[src/rtl/regbank_arb_pkg.sv]
// rtl/regbank_arb_pkg.sv - op encodings and FSM states for the register bank access arbiter
package regbank_arb_pkg;

    typedef enum logic [1:0] {
        OP_READ  = 2'b00,
        OP_WRITE = 2'b01,
        OP_ISZ   = 2'b10,
        OP_ILL   = 2'b11
    } op_t;

    typedef enum logic [2:0] {
        ST_IDLE,
        ST_RD,
        ST_CAP,
        ST_WR,
        ST_RSP
    } state_t;

endpackage

[src/rtl/rr_pick.sv]
// rtl/rr_pick.sv - combinational round-robin picker: first set request after ptr, with wrap
module rr_pick #(
    parameter int NREQ = 3,
    parameter int IW   = $clog2(NREQ)
) (
    input  logic [NREQ-1:0] req,
    input  logic [IW-1:0]   ptr,
    output logic [NREQ-1:0] onehot,
    output logic [IW-1:0]   idx,
    output logic            found
);

    logic [IW-1:0] cand;

    always_comb begin
        onehot = '0;
        idx    = '0;
        found  = 1'b0;
        cand   = '0;
        // Scan ptr+1 .. ptr+NREQ so the last winner has the lowest priority
        for (int k = 1; k <= NREQ; k++) begin
            cand = IW'((int'(ptr) + k) % NREQ);
            if (!found && req[cand]) begin
                found        = 1'b1;
                idx          = cand;
                onehot[cand] = 1'b1;
            end
        end
    end

endmodule

[src/rtl/regbank_access_arbiter.sv]
// rtl/regbank_access_arbiter.sv - serialises READ/WRITE/ISZ bank transactions; REGBANK_ARB_PRIO_EN gives requester 0 fixed priority
module regbank_access_arbiter
    import regbank_arb_pkg::*;
#(
    parameter int NREQ = 3,
    parameter int AW   = 7,
    parameter int DW   = 16
) (
    input  logic               clk1,
    input  logic               rst,
    input  logic [NREQ-1:0]    req_valid,
    input  logic [2*NREQ-1:0]  req_op,
    input  logic [AW*NREQ-1:0] req_addr,
    input  logic [DW*NREQ-1:0] req_wdata,
    output logic [NREQ-1:0]    gnt,
    output logic [NREQ-1:0]    rsp_valid,
    output logic [DW-1:0]      rsp_rdata,
    output logic               rsp_zero,
    output logic               rsp_err,
    output logic               busy,
    output logic [AW-1:0]      bank_addr,
    output logic               bank_we,
    output logic [DW-1:0]      bank_wdata,
    input  logic [DW-1:0]      bank_rdata
);

    localparam int IW = $clog2(NREQ);

    state_t          state;
    op_t             op_q;
    logic [IW-1:0]   ptr;
    logic [IW-1:0]   owner;
    logic [DW-1:0]   data_q;
    logic [NREQ-1:0] owner_onehot;

    logic [NREQ-1:0] pick_req, pick_onehot, win_onehot;
    logic [IW-1:0]   pick_idx, win_idx;
    logic            pick_found, win_any, ptr_upd;

    op_t             sel_op;
    logic [AW-1:0]   sel_addr;
    logic [DW-1:0]   sel_wdata;

    rr_pick #(.NREQ(NREQ), .IW(IW)) u_rr_pick (
        .req    (pick_req),
        .ptr    (ptr),
        .onehot (pick_onehot),
        .idx    (pick_idx),
        .found  (pick_found)
    );

`ifdef REGBANK_ARB_PRIO_EN
    // Execute stage pre-empts the rotation; grants to it leave the pointer alone
    assign pick_req   = {req_valid[NREQ-1:1], 1'b0};
    assign win_onehot = req_valid[0] ? NREQ'(1) : pick_onehot;
    assign win_idx    = req_valid[0] ? '0 : pick_idx;
    assign win_any    = req_valid[0] | pick_found;
    assign ptr_upd    = ~req_valid[0];
`else
    assign pick_req   = req_valid;
    assign win_onehot = pick_onehot;
    assign win_idx    = pick_idx;
    assign win_any    = pick_found;
    assign ptr_upd    = 1'b1;
`endif

    always_comb begin
        sel_op    = OP_READ;
        sel_addr  = '0;
        sel_wdata = '0;
        for (int i = 0; i < NREQ; i++) begin
            if (win_onehot[i]) begin
                sel_op    = op_t'(req_op[2*i +: 2]);
                sel_addr  = req_addr[AW*i +: AW];
                sel_wdata = req_wdata[DW*i +: DW];
            end
        end
    end

    assign gnt          = (state == ST_IDLE && !rst) ? win_onehot : '0;
    assign busy         = (state != ST_IDLE);
    assign owner_onehot = NREQ'(1) << owner;

    always_ff @(posedge clk1) begin
        if (rst) begin
            state      <= ST_IDLE;
            op_q       <= OP_READ;
            ptr        <= IW'(NREQ - 1);
            owner      <= '0;
            data_q     <= '0;
            rsp_valid  <= '0;
            rsp_rdata  <= '0;
            rsp_zero   <= 1'b0;
            rsp_err    <= 1'b0;
            bank_addr  <= '0;
            bank_we    <= 1'b0;
            bank_wdata <= '0;
        end else begin
            rsp_valid <= '0;
            unique case (state)
                ST_IDLE: begin
                    if (win_any) begin
                        owner <= win_idx;
                        op_q  <= sel_op;
                        if (ptr_upd) ptr <= win_idx;
                        unique case (sel_op)
                            OP_WRITE: begin
                                state      <= ST_WR;
                                bank_addr  <= sel_addr;
                                bank_we    <= 1'b1;
                                bank_wdata <= sel_wdata;
                            end
                            OP_READ, OP_ISZ: begin
                                state     <= ST_RD;
                                bank_addr <= sel_addr;
                            end
                            default: begin
                                state     <= ST_RSP;
                                rsp_valid <= win_onehot;
                                rsp_rdata <= '0;
                                rsp_zero  <= 1'b0;
                                rsp_err   <= 1'b1;
                            end
                        endcase
                    end
                end
                ST_RD: state <= ST_CAP;
                ST_CAP: begin
                    if (op_q == OP_ISZ) begin
                        state      <= ST_WR;
                        data_q     <= bank_rdata + DW'(1);
                        bank_we    <= 1'b1;
                        bank_wdata <= bank_rdata + DW'(1);
                    end else begin
                        state     <= ST_RSP;
                        bank_addr <= '0;
                        rsp_valid <= owner_onehot;
                        rsp_rdata <= bank_rdata;
                        rsp_zero  <= 1'b0;
                        rsp_err   <= 1'b0;
                    end
                end
                ST_WR: begin
                    state     <= ST_RSP;
                    bank_we   <= 1'b0;
                    bank_addr <= '0;
                    rsp_valid <= owner_onehot;
                    rsp_rdata <= (op_q == OP_ISZ) ? data_q : '0;
                    rsp_zero  <= (op_q == OP_ISZ) && (data_q == '0);
                    rsp_err   <= 1'b0;
                end
                ST_RSP: state <= ST_IDLE;
                default: state <= ST_IDLE;
            endcase
        end
    end

endmodule

[config.mk]
export PLATFORM = asap7
export DESIGN_NAME = regbank_access_arbiter
export DESIGN_NICKNAME = d
export VERILOG_FILES = /design/src/rtl/regbank_arb_pkg.sv /design/src/rtl/rr_pick.sv /design/src/rtl/regbank_access_arbiter.sv
export SDC_FILE = /design/constraint.sdc
export NUM_CORES = 1
export LEC_CHECK = 0
export BUFFER_PORTS_ARGS = -buffer_cell BUFx2_ASAP7_75t_R
export CAP_MARGIN = 40
export CORE_ASPECT_RATIO = 0.5
export CORE_MARGIN = 1
export CORE_UTILIZATION = 45
export CORNER = TC
export CTS_CLUSTER_DIAMETER = 30
export CTS_CLUSTER_SIZE = 40
export DETAILED_ROUTE_END_ITERATION = 16
export HOLD_SLACK_MARGIN = 10.0
export PLACE_DENSITY_LB_ADDON = 0.25
export SLEW_MARGIN = 20
export SYNTH_ARGS = -nofsm -noshare
export SYNTH_HDL_FRONTEND = slang
export SYNTH_SLANG_ARGS = --single-unit
[constraint.sdc]
# times in ps, capacitances in fF
create_clock -name clk1 -period 520 [get_ports clk1]
set_input_delay 104 -clock clk1 [delete_from_list [all_inputs] [get_ports clk1]]
set_output_delay 104 -clock clk1 [all_outputs]
set_load 0.5 [all_outputs]
==> flow_summary.rst, run 1 <==
.. list-table::
   :header-rows: 1

   * - Metric
     - Value
   * - Outcome
     - complete, no violations
   * - Most area-hungry cell type in the Yosys netlist
     - DFFHQNx1_ASAP7_75t_R
   * - Max Clock Freq
     - 2400 MHz
   * - Worst clock skew on the final layout
     - 3.94 ps
   * - Slowest CP cell
     - DFFHQNx1_ASAP7_75t_R
   * - Number of top-level pins
     - 145
   * - Power Density
     - 11700 nW/um^2
   * - Fraction of power spent switching nets
     - 35.8%
   * - Overall track demand over capacity in global routing
     - 9.12%
   * - Remaining antenna violation count
     - 0
   * - Setup total negative slack
     - 0 ps
   * - # diodes
     - 0
   * - Post-synthesis net count
     - 574
   * - Most common cell in the synthesized netlist
     - INVx1_ASAP7_75t_R
   * - Prevailing post-synth register cell
     - DFFHQNx1_ASAP7_75t_R
   * - Headroom to the max-slew limit
     - 44.6%
   * - Average wire length per cell after detail routing
     - 2.08 um
   * - Residual overflow from global routing
     - 0
   * - Count of buffers added by post-CTS timing repair for setup
     - 0
   * - P_leak
     - 0.0653 uW
   * - Maximum cell stage delay along the critical path
     - 81 ps
   * - CTS HTree Levels
     - 3
   * - Count of nets after finishing
     - 702
   * - Non-Filler Cell Area, Final
     - 72.6 sq um
   * - Number of buffers created by CTS
     - 9
   * - Max-slew violations
     - 0
   * - Max Root-Sink Buffers
     - 2
   * - Die area
     - 188 sq um
   * - Vias in the first global route
     - 4816
   * - Routed via count divided by cell count
     - 7.38
   * - Mapped Cells
     - 478
   * - Fraction of the yosys area taken by sequential cells
     - 33.2%
   * - Initial standard-cell utilization of the core
     - 45.7%
   * - Layout Utilization
     - 54.8%
   * - Ranking of synthesized cells by area
     - DFFHQNx1_ASAP7_75t_R (33%), OA211x2_ASAP7_75t_R (9.2%), AO221x1_ASAP7_75t_R (7.0%), INVx1_ASAP7_75t_R (5.3%), NAND2x1_ASAP7_75t_R (4.5%)
   * - TritonCTS Sinks
     - 69
   * - Die span in x
     - 18.4 um
   * - Post-cts gate resize count
     - 0
   * - Setup violations, final
     - 0
   * - Clk Tree Root Cell
     - BUFx4_ASAP7_75t_R
   * - Critical path cell sequence
     - INVx4 > AND3x1 > OA21x2 > BUFx3 > AND2x2 > BUFx2
   * - Vias after detailed routing
     - 4954
   * - Iteration-0 DRC count of the detailed router
     - 184
   * - Global-route wire length before repair
     - 2180 um
   * - Worst Hold Margin
     - 59.0 ps
   * - Count of hold buffers inserted by post-cts repair
     - 0
   * - FFs w/ async S/R, synth
     - 0%
   * - Number of distinct library cell variants in the gate-level netlist after synthesis
     - 44
   * - Share of post-route cells with drive strength above 1
     - 50.6%
   * - Share of total power in the clock network
     - 15.8%
   * - Clock latency on the worst-skew pair
     - 64 ps
   * - Mean cell area of the mapped netlist
     - 0.127 sq um
   * - Largest fanout of any net on the critical path
     - 26
   * - Max-capacitance violation count
     - 0
   * - Type of element capturing the critical path
     - output port
   * - Category of the critical setup timing path
     - flop to output port
   * - Core footprint
     - 133 sq um
   * - First-pass iteration count of the detailed router
     - 4
   * - Detailed Route WL
     - 1400 um
   * - Remaining design rule violation count
     - 0
   * - Largest voltage drop on the vdd net
     - 3.66 mV
   * - Required time of the critical path
     - 416 ps
   * - Buffers plus inverters on the worst setup path
     - 3
   * - Clock edge transition at the registers on the reported setup and hold paths
     - 24 ps
   * - Top-area cell type share of the netlist area
     - 33.2%
   * - Number of hold violations in the final report
     - 0
   * - Flop pwr share
     - 33.7%
   * - Count of input and output buffers
     - 144
   * - FF+latch count, synth
     - 69
   * - Unrepaired setup endpoints after global routing
     - no
   * - Internal power
     - 543 uW
   * - CP startpoint kind
     - flop
   * - Post-Synthesis Cell Area
     - 60.6 sq um
   * - Transition time at the pin with the least slew margin
     - 177 ps
   * - Final Non-Filler Cells
     - 671
   * - Rows
     - 30
   * - Path class of the lowest-slack min-delay path
     - flop to flop
   * - Pin count of the biggest net entering global routing
     - 77
   * - Number of placed cells counting well taps
     - 655
   * - Placed standard-cell area
     - 70.2 sq um
   * - Clock tree from TritonCTS
     - done
   * - Chip height
     - 10.2 um
   * - Family of cells with the greatest summed delay on the critical path
     - flip-flops
   * - Post-detail-place hpwl
     - 1060 um
   * - Fill cell total of the finished layout
     - 768
   * - Synth cell count leaders
     - INVx1_ASAP7_75t_R (73), DFFHQNx1_ASAP7_75t_R (69), OA211x2_ASAP7_75t_R (48)
   * - Warning count from the yosys run
     - 1
   * - Net switching power
     - 303 uW
   * - Fraction of power consumed by combinational cells
     - 50.5%
   * - Tmin final
     - 416 ps
   * - Fraction of the cycle the final worst path needs
     - 80.0%
   * - Data arrival time of the worst path
     - 312 ps
   * - Post-synthesis to final-layout area growth
     - 19.8%
   * - Routability cong.
     - 0.555
==> worst reg2reg max path, stage delays in order, from the launching register on <==
cell	delay, ps
DFFHQNx1_ASAP7_75t_R	69
INVx1_ASAP7_75t_R	35
NAND2x1_ASAP7_75t_R	43
OA21x2_ASAP7_75t_R	38
OR4x1_ASAP7_75t_R	37
OA22x2_ASAP7_75t_R	51
NOR2x2_ASAP7_75t_R	54
OA21x2_ASAP7_75t_R	37
==> logic make-up (layout without fill, tap and decap cells) <==
family	count (synthesis)	after routing	synth area share [%]
xor gates and xnor gates	15	15	3.99
AOI/OAI and AO/OA	156	156	31.6
DFF	69	69	33.2
buffers and inverters	109	242	11.0
and+or+nand+nor	129	129	20.2
==> layout by cell type, fill, tap and decap left out, types with 2 or more instances in the layout <==
| master | n |
|---|---|
| AO21x2_ASAP7_75t_R | 8 |
| OR2x2_ASAP7_75t_R | 8 |
| AO21x1_ASAP7_75t_R | 29 |
| AOI211x1_ASAP7_75t_R | 5 |
| AND5x1_ASAP7_75t_R | 2 |
| AO221x1_ASAP7_75t_R | 29 |
| XOR2x2_ASAP7_75t_R | 8 |
| NAND2x1_ASAP7_75t_R | 31 |
| NOR2x1_ASAP7_75t_R | 10 |
| BUFx3_ASAP7_75t_R | 6 |
| BUFx10_ASAP7_75t_R | 2 |
| OA211x2_ASAP7_75t_R | 48 |
| AND4x1_ASAP7_75t_R | 8 |
| AND3x2_ASAP7_75t_R | 11 |
| BUFx4_ASAP7_75t_R | 9 |
| OA21x2_ASAP7_75t_R | 13 |
| AND3x1_ASAP7_75t_R | 26 |
| OAI21x1_ASAP7_75t_R | 2 |
| AO222x2_ASAP7_75t_R | 11 |
| INVx2_ASAP7_75t_R | 2 |
| OR3x1_ASAP7_75t_R | 8 |
| DFFHQNx1_ASAP7_75t_R | 69 |
| BUFx2_ASAP7_75t_R | 144 |
| XNOR2x2_ASAP7_75t_R | 6 |
| AOI21x1_ASAP7_75t_R | 4 |
| INVx5_ASAP7_75t_R | 2 |
| INVx1_ASAP7_75t_R | 72 |
| AND2x2_ASAP7_75t_R | 17 |
==> final cells by class <==
type / count / area [sq um] / area share, %
Sequential cell: 69 / 20.1 / 27.7
Timing Repair Buffer: 151 / 11.2 / 15.4
Clock inverter: 4 / 0.598 / 0.824
Tap cell: 60 / 1.75 / 2.41
Clock buffer: 12 / 1.76 / 2.43
Inverter: 75 / 3.35 / 4.62
Multi-Input combinational cell: 300 / 33.8 / 46.6
==> worst paths after layout <==
| path | startpoint | endpoint | slack (ps) | depth (start not counted) |
|---|---|---|---|---|
| worst max-delay path | ptr[0] | gnt[0] | 104 | 6 |
| worst min-delay path | rsp_err | rsp_err | 59 | 1 |
| worst max register to register | state[1] | state[1] | 148 | 7 |
| worst min register to register | rsp_err | rsp_err | 59 | 1 |
==> state kept, by name, indices dropped and copies added, names as in the netlist <==
signal	cells
owner	1
state	3
bank_addr	7
rsp_err	1
op_q	2
rsp_zero	1
bank_wdata	16
rsp_rdata	16
bank_we	1
data_q	16
ptr	2
rsp_valid	3
==> power groups by stage <==
| stage | Combinational, uW | Sequential, uW | Clock (uW) |
|---|---|---|---|
| global placement | 426 | 294 | 0 |
| global route | 452 | 289 | 140 |
| floorplan | 373 | 288 | 0 |
| detailed placement | 428 | 293 | 0 |
| finish | 427 | 285 | 134 |
| CTS | 430 | 286 | 135 |
==> per-layer routing <==
| layer | up-vias | wire length [um] | global-route usage (%) | share of wire [%] |
|---|---|---|---|---|
| M3 | 305 | 625 | 17.4 | 45 |
| M6 | 0 | 0 | 0 | 0 |
| M4 | 109 | 128 | 3.60 | 9.2 |
| M5 | 0 | 94 | 3.90 | 6.7 |
| M7 | - | 0 | 0 | 0 |
| M1 | 1972 | - | - | - |
| M2 | 2568 | 548 | 19.8 | 39 |
==> per-stage QoR <==
step | setup WS, ps | power [uW]
after floorplan | 148 | 661
after CTS | 103 | 850
final | 104 | 846
after detailed placement | 111 | 721
after global placement | 111 | 720
after global routing | 90.6 | 881
(Power assumes the default switching activity.)
==> run 2, diff against run 1 <==
ABC_AREA = 1   (was default)
clock period = 410 ps   (was 520 ps; I/O delays follow)
==> run 2 against run 1 <==
Net effect:
- count of clock-buffer cells in the layout increased by 1
- register-to-register slack got worse by 130 ps
- sequential share of layout area fell by 5.9 points
- via count grew 21%
- non-clock buffer count rose by 46
- die area rose by 20%
- cell count up 27%
- clock power grew 55%
- clock skew grew 0.63 ps
- critical endpoint unchanged
==> flow_summary.rst, run 2 <==
.. list-table::
   :header-rows: 1

   * - Metric
     - Value
   * - Max-capacitance violation count
     - 0
   * - Category of the critical setup timing path
     - flop to output port
   * - Type of element capturing the critical path
     - output port
   * - Worst Hold Margin
     - 52.5 ps
   * - Fill cell total of the finished layout
     - 877
   * - Die area
     - 225 sq um
   * - Clock edge transition at the registers on the reported setup and hold paths
     - 26 ps
   * - Rows
     - 33
   * - Worst reg-to-reg path cell count
     - 16
   * - Initial standard-cell utilization of the core
     - 46.3%
   * - Max-slew violations
     - 0
   * - Global-route wire length before repair
     - 2790 um
   * - FF+latch count, synth
     - 69
   * - Commonest non-fill, non-tap cell in the layout
     - BUFx2_ASAP7_75t_R
   * - TritonCTS Sinks
     - 69
   * - GR M3 Demand/Resource
     - 17.7%
   * - Residual overflow from global routing
     - 0
   * - Data arrival time of the worst path
     - 325 ps
   * - Largest regs
     - bank_wdata (16), data_q (16), rsp_rdata (16)
   * - Routed via count divided by cell count
     - 7.01
   * - Worst clock skew on the final layout
     - 4.57 ps
   * - Most area-hungry cell type in the Yosys netlist
     - DFFHQNx1_ASAP7_75t_R
   * - Largest fanout of any net on the critical path
     - 8
   * - Busiest grt layer
     - M2
   * - Pin count of the biggest net entering global routing
     - 44
   * - Headroom to the max-slew limit
     - 54.2%
   * - Vias in the first global route
     - 5845
   * - Post-Synthesis Cell Area
     - 75.0 sq um
   * - Worst reg2reg setup slack
     - 13 ps
   * - Non-Filler Cell Area, Final
     - 92.2 sq um
   * - Share of post-route cells with drive strength above 1
     - 36.5%
   * - Number of distinct library cell variants in the gate-level netlist after synthesis
     - 31
   * - End of the worst register-to-register path
     - rsp_rdata[8]
   * - Routability cong.
     - 0.572
   * - Unrepaired setup endpoints after global routing
     - yes
   * - Most common cell in the synthesized netlist
     - INVx1_ASAP7_75t_R
   * - Hold Crit Depth
     - 5
   * - Tmin final
     - 407 ps
   * - Family of cells with the greatest summed delay on the critical path
     - simple AND/OR/NAND/NOR gates
   * - Number of hold violations in the final report
     - 0
   * - Count of input and output buffers
     - 144
   * - Core footprint
     - 162 sq um
   * - Fraction of the yosys area taken by sequential cells
     - 26.8%
   * - Critical path cell sequence
     - BUFx3 > INVx5 > NAND2x1 > AND5x2 > INVx2 > NAND2x1 > AND3x1 > BUFx3
   * - Average wire length per cell after detail routing
     - 2.07 um
   * - Count of hold buffers inserted by post-cts repair
     - 0
   * - Maximum cell stage delay along the critical path
     - 60 ps
   * - Prevailing post-synth register cell
     - DFFHQNx1_ASAP7_75t_R
   * - Outcome
     - complete, no violations
   * - Transition time at the pin with the least slew margin
     - 146 ps
   * - Max Root-Sink Buffers
     - 2
   * - Placed standard-cell area
     - 87.2 sq um
   * - Chip height
     - 11.1 um
   * - Slowest CP cell
     - DFFHQNx1_ASAP7_75t_R
   * - Hold Crit Start
     - req_wdata[1]
   * - Mean cell area of the mapped netlist
     - 0.122 sq um
   * - FFs w/ async S/R, synth
     - 0%
   * - Vias after detailed routing
     - 5984
   * - Power Density
     - 16100 nW/um^2
   * - First-pass iteration count of the detailed router
     - 4
   * - Clk Tree Root Cell
     - BUFx4_ASAP7_75t_R
   * - Detailed Route WL
     - 1770 um
   * - Post-synthesis to final-layout area growth
     - 22.9%
   * - Die span in x
     - 20.3 um
   * - Fraction of the cycle the final worst path needs
     - 99.4%
   * - Count of nets after finishing
     - 879
   * - # diodes
     - 0
   * - Overall track demand over capacity in global routing
     - 9.60%
   * - Clock latency on the worst-skew pair
     - 65 ps
   * - Routing usage on M4
     - 3.20%
   * - CTS HTree Levels
     - 3
   * - CP startpoint kind
     - flop
   * - Remaining design rule violation count
     - 0
   * - Synth cell count leaders
     - INVx1_ASAP7_75t_R (104), AOI21x1_ASAP7_75t_R (81), DFFHQNx1_ASAP7_75t_R (69)
   * - Grt M2 use
     - 22.7%
   * - Number of buffers created by CTS
     - 9
   * - P_leak
     - 0.0836 uW
   * - End point of the worst hold path
     - bank_wdata[1]
   * - Reg2reg start
     - ptr[1]
   * - Clock tree from TritonCTS
     - done
   * - Iteration-0 DRC count of the detailed router
     - 86
   * - Post-detail-place hpwl
     - 1370 um
   * - Ranking of synthesized cells by area
     - DFFHQNx1_ASAP7_75t_R (27%), AOI21x1_ASAP7_75t_R (13%), OAI21x1_ASAP7_75t_R (9.3%), INVx1_ASAP7_75t_R (6.1%), AOI22x1_ASAP7_75t_R (6.0%)
   * - Remaining antenna violation count
     - 0
   * - Post-synthesis net count
     - 711
   * - Top-area cell type share of the netlist area
     - 26.8%
   * - Required time of the critical path
     - 328 ps
   * - Number of top-level pins
     - 145
   * - Setup total negative slack
     - 0 ps
   * - Max Clock Freq
     - 2450 MHz
   * - Largest voltage drop on the vdd net
     - 5.66 mV
   * - Mapped Cells
     - 615
   * - Path class of the lowest-slack min-delay path
     - input pin to flop
   * - Highest-count cells in the layout ignoring fill and taps
     - BUFx2_ASAP7_75t_R (141), INVx1_ASAP7_75t_R (101), AOI21x1_ASAP7_75t_R (81), DFFHQNx1_ASAP7_75t_R (68), OAI21x1_ASAP7_75t_R (60)
   * - Layout Utilization
     - 56.9%
   * - Buffers plus inverters on the worst setup path
     - 4
   * - Setup violations, final
     - 0
   * - Warning count from the yosys run
     - 1
[run 2: cell count changes in the layout (fill, tap and decap cells not counted), moves of 16 or more]
cell and delta:
AO221x1_ASAP7_75t_R -29, AOI21x1_ASAP7_75t_R +77, AND3x1_ASAP7_75t_R -17, NAND3x1_ASAP7_75t_R +23, AO32x1_ASAP7_75t_R +16, NOR2x1_ASAP7_75t_R +24, OAI21x1_ASAP7_75t_R +58, OA211x2_ASAP7_75t_R -48
AOI22x1_ASAP7_75t_R +30, INVx1_ASAP7_75t_R +29, BUFx3_ASAP7_75t_R +39
[run 2: worst max path at each step]
stage | from | endpoint | slack [ps] | cells past startpoint
finish | ptr[0] | gnt[0] | 3 | 8
global placement | req_valid[0] | rsp_rdata[6] | 4 | 15
global route | ptr[1] | gnt[1] | -10 | 11
CTS | ptr[0] | gnt[0] | -5 | 8
detailed placement | req_valid[1] | rsp_rdata[1] | -1 | 16
floorplan | ptr[0] | rsp_rdata[4] | 14 | 16
[run 2: cell type report]
| type | count | area (sq um) | area share (%) |
|---|---|---|---|
| Multi-Input combinational cell | 398 | 46.7 | 50.6 |
| Sequential cell | 69 | 20.1 | 21.8 |
| Timing Repair Buffer | 197 | 15.8 | 17.1 |
| Inverter | 108 | 4.97 | 5.39 |
| Clock buffer | 13 | 2.43 | 2.64 |
| Tap cell | 66 | 1.92 | 2.09 |
| Clock inverter | 3 | 0.292 | 0.316 |
[run 2: tightest hold or removal path, cell delays in order]
cell	delay (ps)
BUFx2_ASAP7_75t_R	16
AOI22x1_ASAP7_75t_R	10
AOI22x1_ASAP7_75t_R	10
OAI21x1_ASAP7_75t_R	8
AOI21x1_ASAP7_75t_R	8
[run 2: kinds of logic after synthesis]
kind of cell           synth area share, %
AO/OA/AOI/OAI                         35.9
AND/OR/NAND/NOR                       23.9
buffers and inverters                 11.3
flip-flops                            26.8
XOR/XNOR                              2.14
[run 2: what timing repair did]
| action | 4_1_cts | 5_1_grt |
|---|---|---|
| gates resized for setup | 5 | 4 |
| gates cloned | 0 | 0 |
| pin swaps | 9 | 8 |
| setup buffers | 12 | 9 |
| hold endpoints to repair | 0 | 0 |
| endpoints found under the setup margin | 3 | 9 |
[run 2: power breakdown]
part / total [uW] / internal, uW / switching (uW)
Combinational: 950 / 387 / 563
Clock: 208 / 126 / 82.0
Sequential: 329 / 304 / 25.3
Total: 1490 / 817 / 670
[run 2: per-layer routing]
layer / up-vias / routed length (um)
M7: - / 0
M6: 0 / 0
M5: 0 / 106
M4: 113 / 148
M3: 339 / 788
M2: 3131 / 721
M1: 2401 / -
[run 2: through the flow]
stage / setup WS (ps) / power, uW / std cells
global route: -10.2 / 1550 / 854
CTS: -4.67 / 1470 / 845
detailed placement: -1.35 / 1240 / 817
floorplan: 14.2 / 1080 / 615
finish: 2.53 / 1490 / 854
global placement: 3.50 / 1230 / 817
==> run 3, diff against run 2 <==
CTS_BUF_LIST = BUFx4_ASAP7_75t_R BUFx8_ASAP7_75t_R BUFx16f_ASAP7_75t_R   (was default)
==> run 3 against run 2 <==
Net effect:
- utilization decreased by 0.31 points
- sequential power is essentially flat
- global-route usage barely moved
- count of clock-buffer cells in the layout decreased by 1
- clock skew is essentially flat
- die area is the same
- clock power decreased by 16%
- critical endpoint unchanged
- largest cell class unchanged
- largest power group unchanged
==> flow_summary.rst, run 3 (same netlist as run 2, synthesis figures left out) <==
.. list-table::
   :header-rows: 1

   * - Metric
     - Value
   * - Outcome
     - complete, no violations
   * - Post-synthesis to final-layout area growth
     - 22.3%
   * - Final Non-Filler Cells
     - 854
   * - Largest voltage drop on the vdd net
     - 5.38 mV
   * - Remaining antenna violation count
     - 0
   * - Max-capacitance violation count
     - 0
   * - TritonCTS Sinks
     - 69
   * - Count of input and output buffers
     - 144
   * - Highest-count cells in the layout ignoring fill and taps
     - BUFx2_ASAP7_75t_R (141), INVx1_ASAP7_75t_R (101), AOI21x1_ASAP7_75t_R (81), DFFHQNx1_ASAP7_75t_R (68), OAI21x1_ASAP7_75t_R (60)
   * - CP startpoint kind
     - flop
   * - Headroom to the max-slew limit
     - 54.2%
   * - CTS HTree Levels
     - 3
   * - Max Clock Freq
     - 2450 MHz
   * - Post-detail-place hpwl
     - 1370 um
   * - Count of nets after finishing
     - 879
   * - Required time of the critical path
     - 328 ps
   * - Critical path cell sequence
     - BUFx3 > INVx5 > NAND2x1 > AND5x2 > INVx2 > NAND2x1 > AND3x1 > BUFx3
   * - Largest fanout of any net on the critical path
     - 8
   * - Core footprint
     - 162 sq um
   * - Number of buffers created by CTS
     - 9
   * - Unrepaired setup endpoints after global routing
     - yes
   * - # diodes
     - 0
   * - Commonest non-fill, non-tap cell in the layout
     - BUFx2_ASAP7_75t_R
   * - Share of post-route cells with drive strength above 1
     - 36.5%
   * - Fill cell total of the finished layout
     - 878
   * - Worst Hold Margin
     - 52.5 ps
   * - Power Density
     - 15900 nW/um^2
   * - Clock edge transition at the registers on the reported setup and hold paths
     - 26 ps
   * - Share of total power in the clock network
     - 12.1%
   * - Fraction of the cycle the final worst path needs
     - 99.4%
   * - Remaining design rule violation count
     - 0
   * - Fraction of power spent switching nets
     - 46.1%
   * - Internal power
     - 785 uW
   * - Max-slew violations
     - 0
   * - Die span in x
     - 20.3 um
   * - Largest regs
     - bank_wdata (16), data_q (16), rsp_rdata (16)
   * - Worst clock skew on the final layout
     - 4.57 ps
   * - Path class of the lowest-slack min-delay path
     - input pin to flop
   * - Transition time at the pin with the least slew margin
     - 147 ps
   * - Routed via count divided by cell count
     - 6.99
   * - Overall track demand over capacity in global routing
     - 9.60%
   * - Global-route wire length before repair
     - 2780 um
   * - Clk Tree Root Cell
     - BUFx4_ASAP7_75t_R
   * - First-pass iteration count of the detailed router
     - 4
   * - Count of hold buffers inserted by post-cts repair
     - 0
   * - P_leak
     - 0.0827 uW
   * - Number of hold violations in the final report
     - 0
   * - Rows
     - 33
   * - Vias after detailed routing
     - 5973
   * - Type of element capturing the critical path
     - output port
   * - Detailed Route WL
     - 1770 um
   * - Tmin final
     - 407 ps
   * - Initial standard-cell utilization of the core
     - 46.3%
   * - Routability cong.
     - 0.572
   * - Net switching power
     - 671 uW
   * - Number of placed cells counting well taps
     - 817
   * - Iteration-0 DRC count of the detailed router
     - 73
   * - Residual overflow from global routing
     - 0
   * - Die area
     - 225 sq um
   * - Fraction of power consumed by combinational cells
     - 65.3%
   * - Clock tree from TritonCTS
     - done
   * - Average wire length per cell after detail routing
     - 2.07 um
   * - Maximum cell stage delay along the critical path
     - 60 ps
   * - Setup violations, final
     - 0
   * - Category of the critical setup timing path
     - flop to output port
   * - Data arrival time of the worst path
     - 325 ps
   * - Chip height
     - 11.1 um
   * - Flop pwr share
     - 22.6%
   * - Max Root-Sink Buffers
     - 2
   * - Clock latency on the worst-skew pair
     - 65 ps
   * - Slowest CP cell
     - DFFHQNx1_ASAP7_75t_R
   * - Pin count of the biggest net entering global routing
     - 44
   * - Vias in the first global route
     - 5830
   * - Number of top-level pins
     - 145
==> run 3: layer usage <==
layer / vias up / GRT usage, % / wire length (um)
M7: - / 0 / 0
M6: 0 / 0 / 0
M5: 0 / 3.43 / 105
M4: 112 / 3.15 / 153
M3: 339 / 17.7 / 790
M2: 3121 / 22.6 / 718
M1: 2401 / - / -
==> run 3: power groups by stage <==
stage               clock [uW]  combinational, uW  sequential (uW)
floorplan                    0                745              336
global placement             0                891              341
detailed placement           0                896              341
CTS                        177                933              329
global route               183                998              332
finish                     175                950              329
==> run 3: worst max-delay path: cells and delay by family (launching register included) <==
| family | cells | cell delay, ps |
|---|---|---|
| buffers and inverters | 4 | 76 |
| flip-flops | 1 | 60 |
| AND/OR/NAND/NOR | 4 | 122 |
==> run 3: repair_timing <==
action	CTS	global route
pin swaps	9	8
setup buffers	12	9
endpoints found under the hold margin	0	0
endpoints found under the setup margin	3	9
resized for setup	5	4
==> run 3: area by class of cell <==
class | count | area (sq um) | share of cell area (%)
Sequential cell | 69 | 20.1 | 22.0
Timing Repair Buffer | 197 | 15.8 | 17.2
Clock buffer | 12 | 1.88 | 2.05
Multi-Input combinational cell | 398 | 46.7 | 50.9
Clock inverter | 4 | 0.350 | 0.382
Tap cell | 66 | 1.92 | 2.10
Inverter | 108 | 4.97 | 5.42
==> run 3: final timing paths <==
path | cells after the start | slack, ps | startpoint | to
max reg2reg | 16 | 12 | ptr[1] | rsp_rdata[8]
max | 8 | 3 | ptr[0] | gnt[0]
min reg2reg | 1 | 53 | bank_we | bank_we
min | 5 | 52 | req_wdata[1] | bank_wdata[1]
==> run 3: metrics by stage <==
stage                     power (uW)  TNS, ps  utilization (%)  cell area (sq um)  worst slack [ps]
after floorplan                 1080        0                -               75.0              14.2
after CTS                       1440    -8.82             55.9               90.7             -4.72
after global routing            1510    -25.1             56.6               91.7             -9.61
after detailed placement        1240    -6.98             53.8               87.2             -1.35
final                           1460        0             56.6               91.7              2.64
after global placement          1230        0             53.8               87.2              3.50
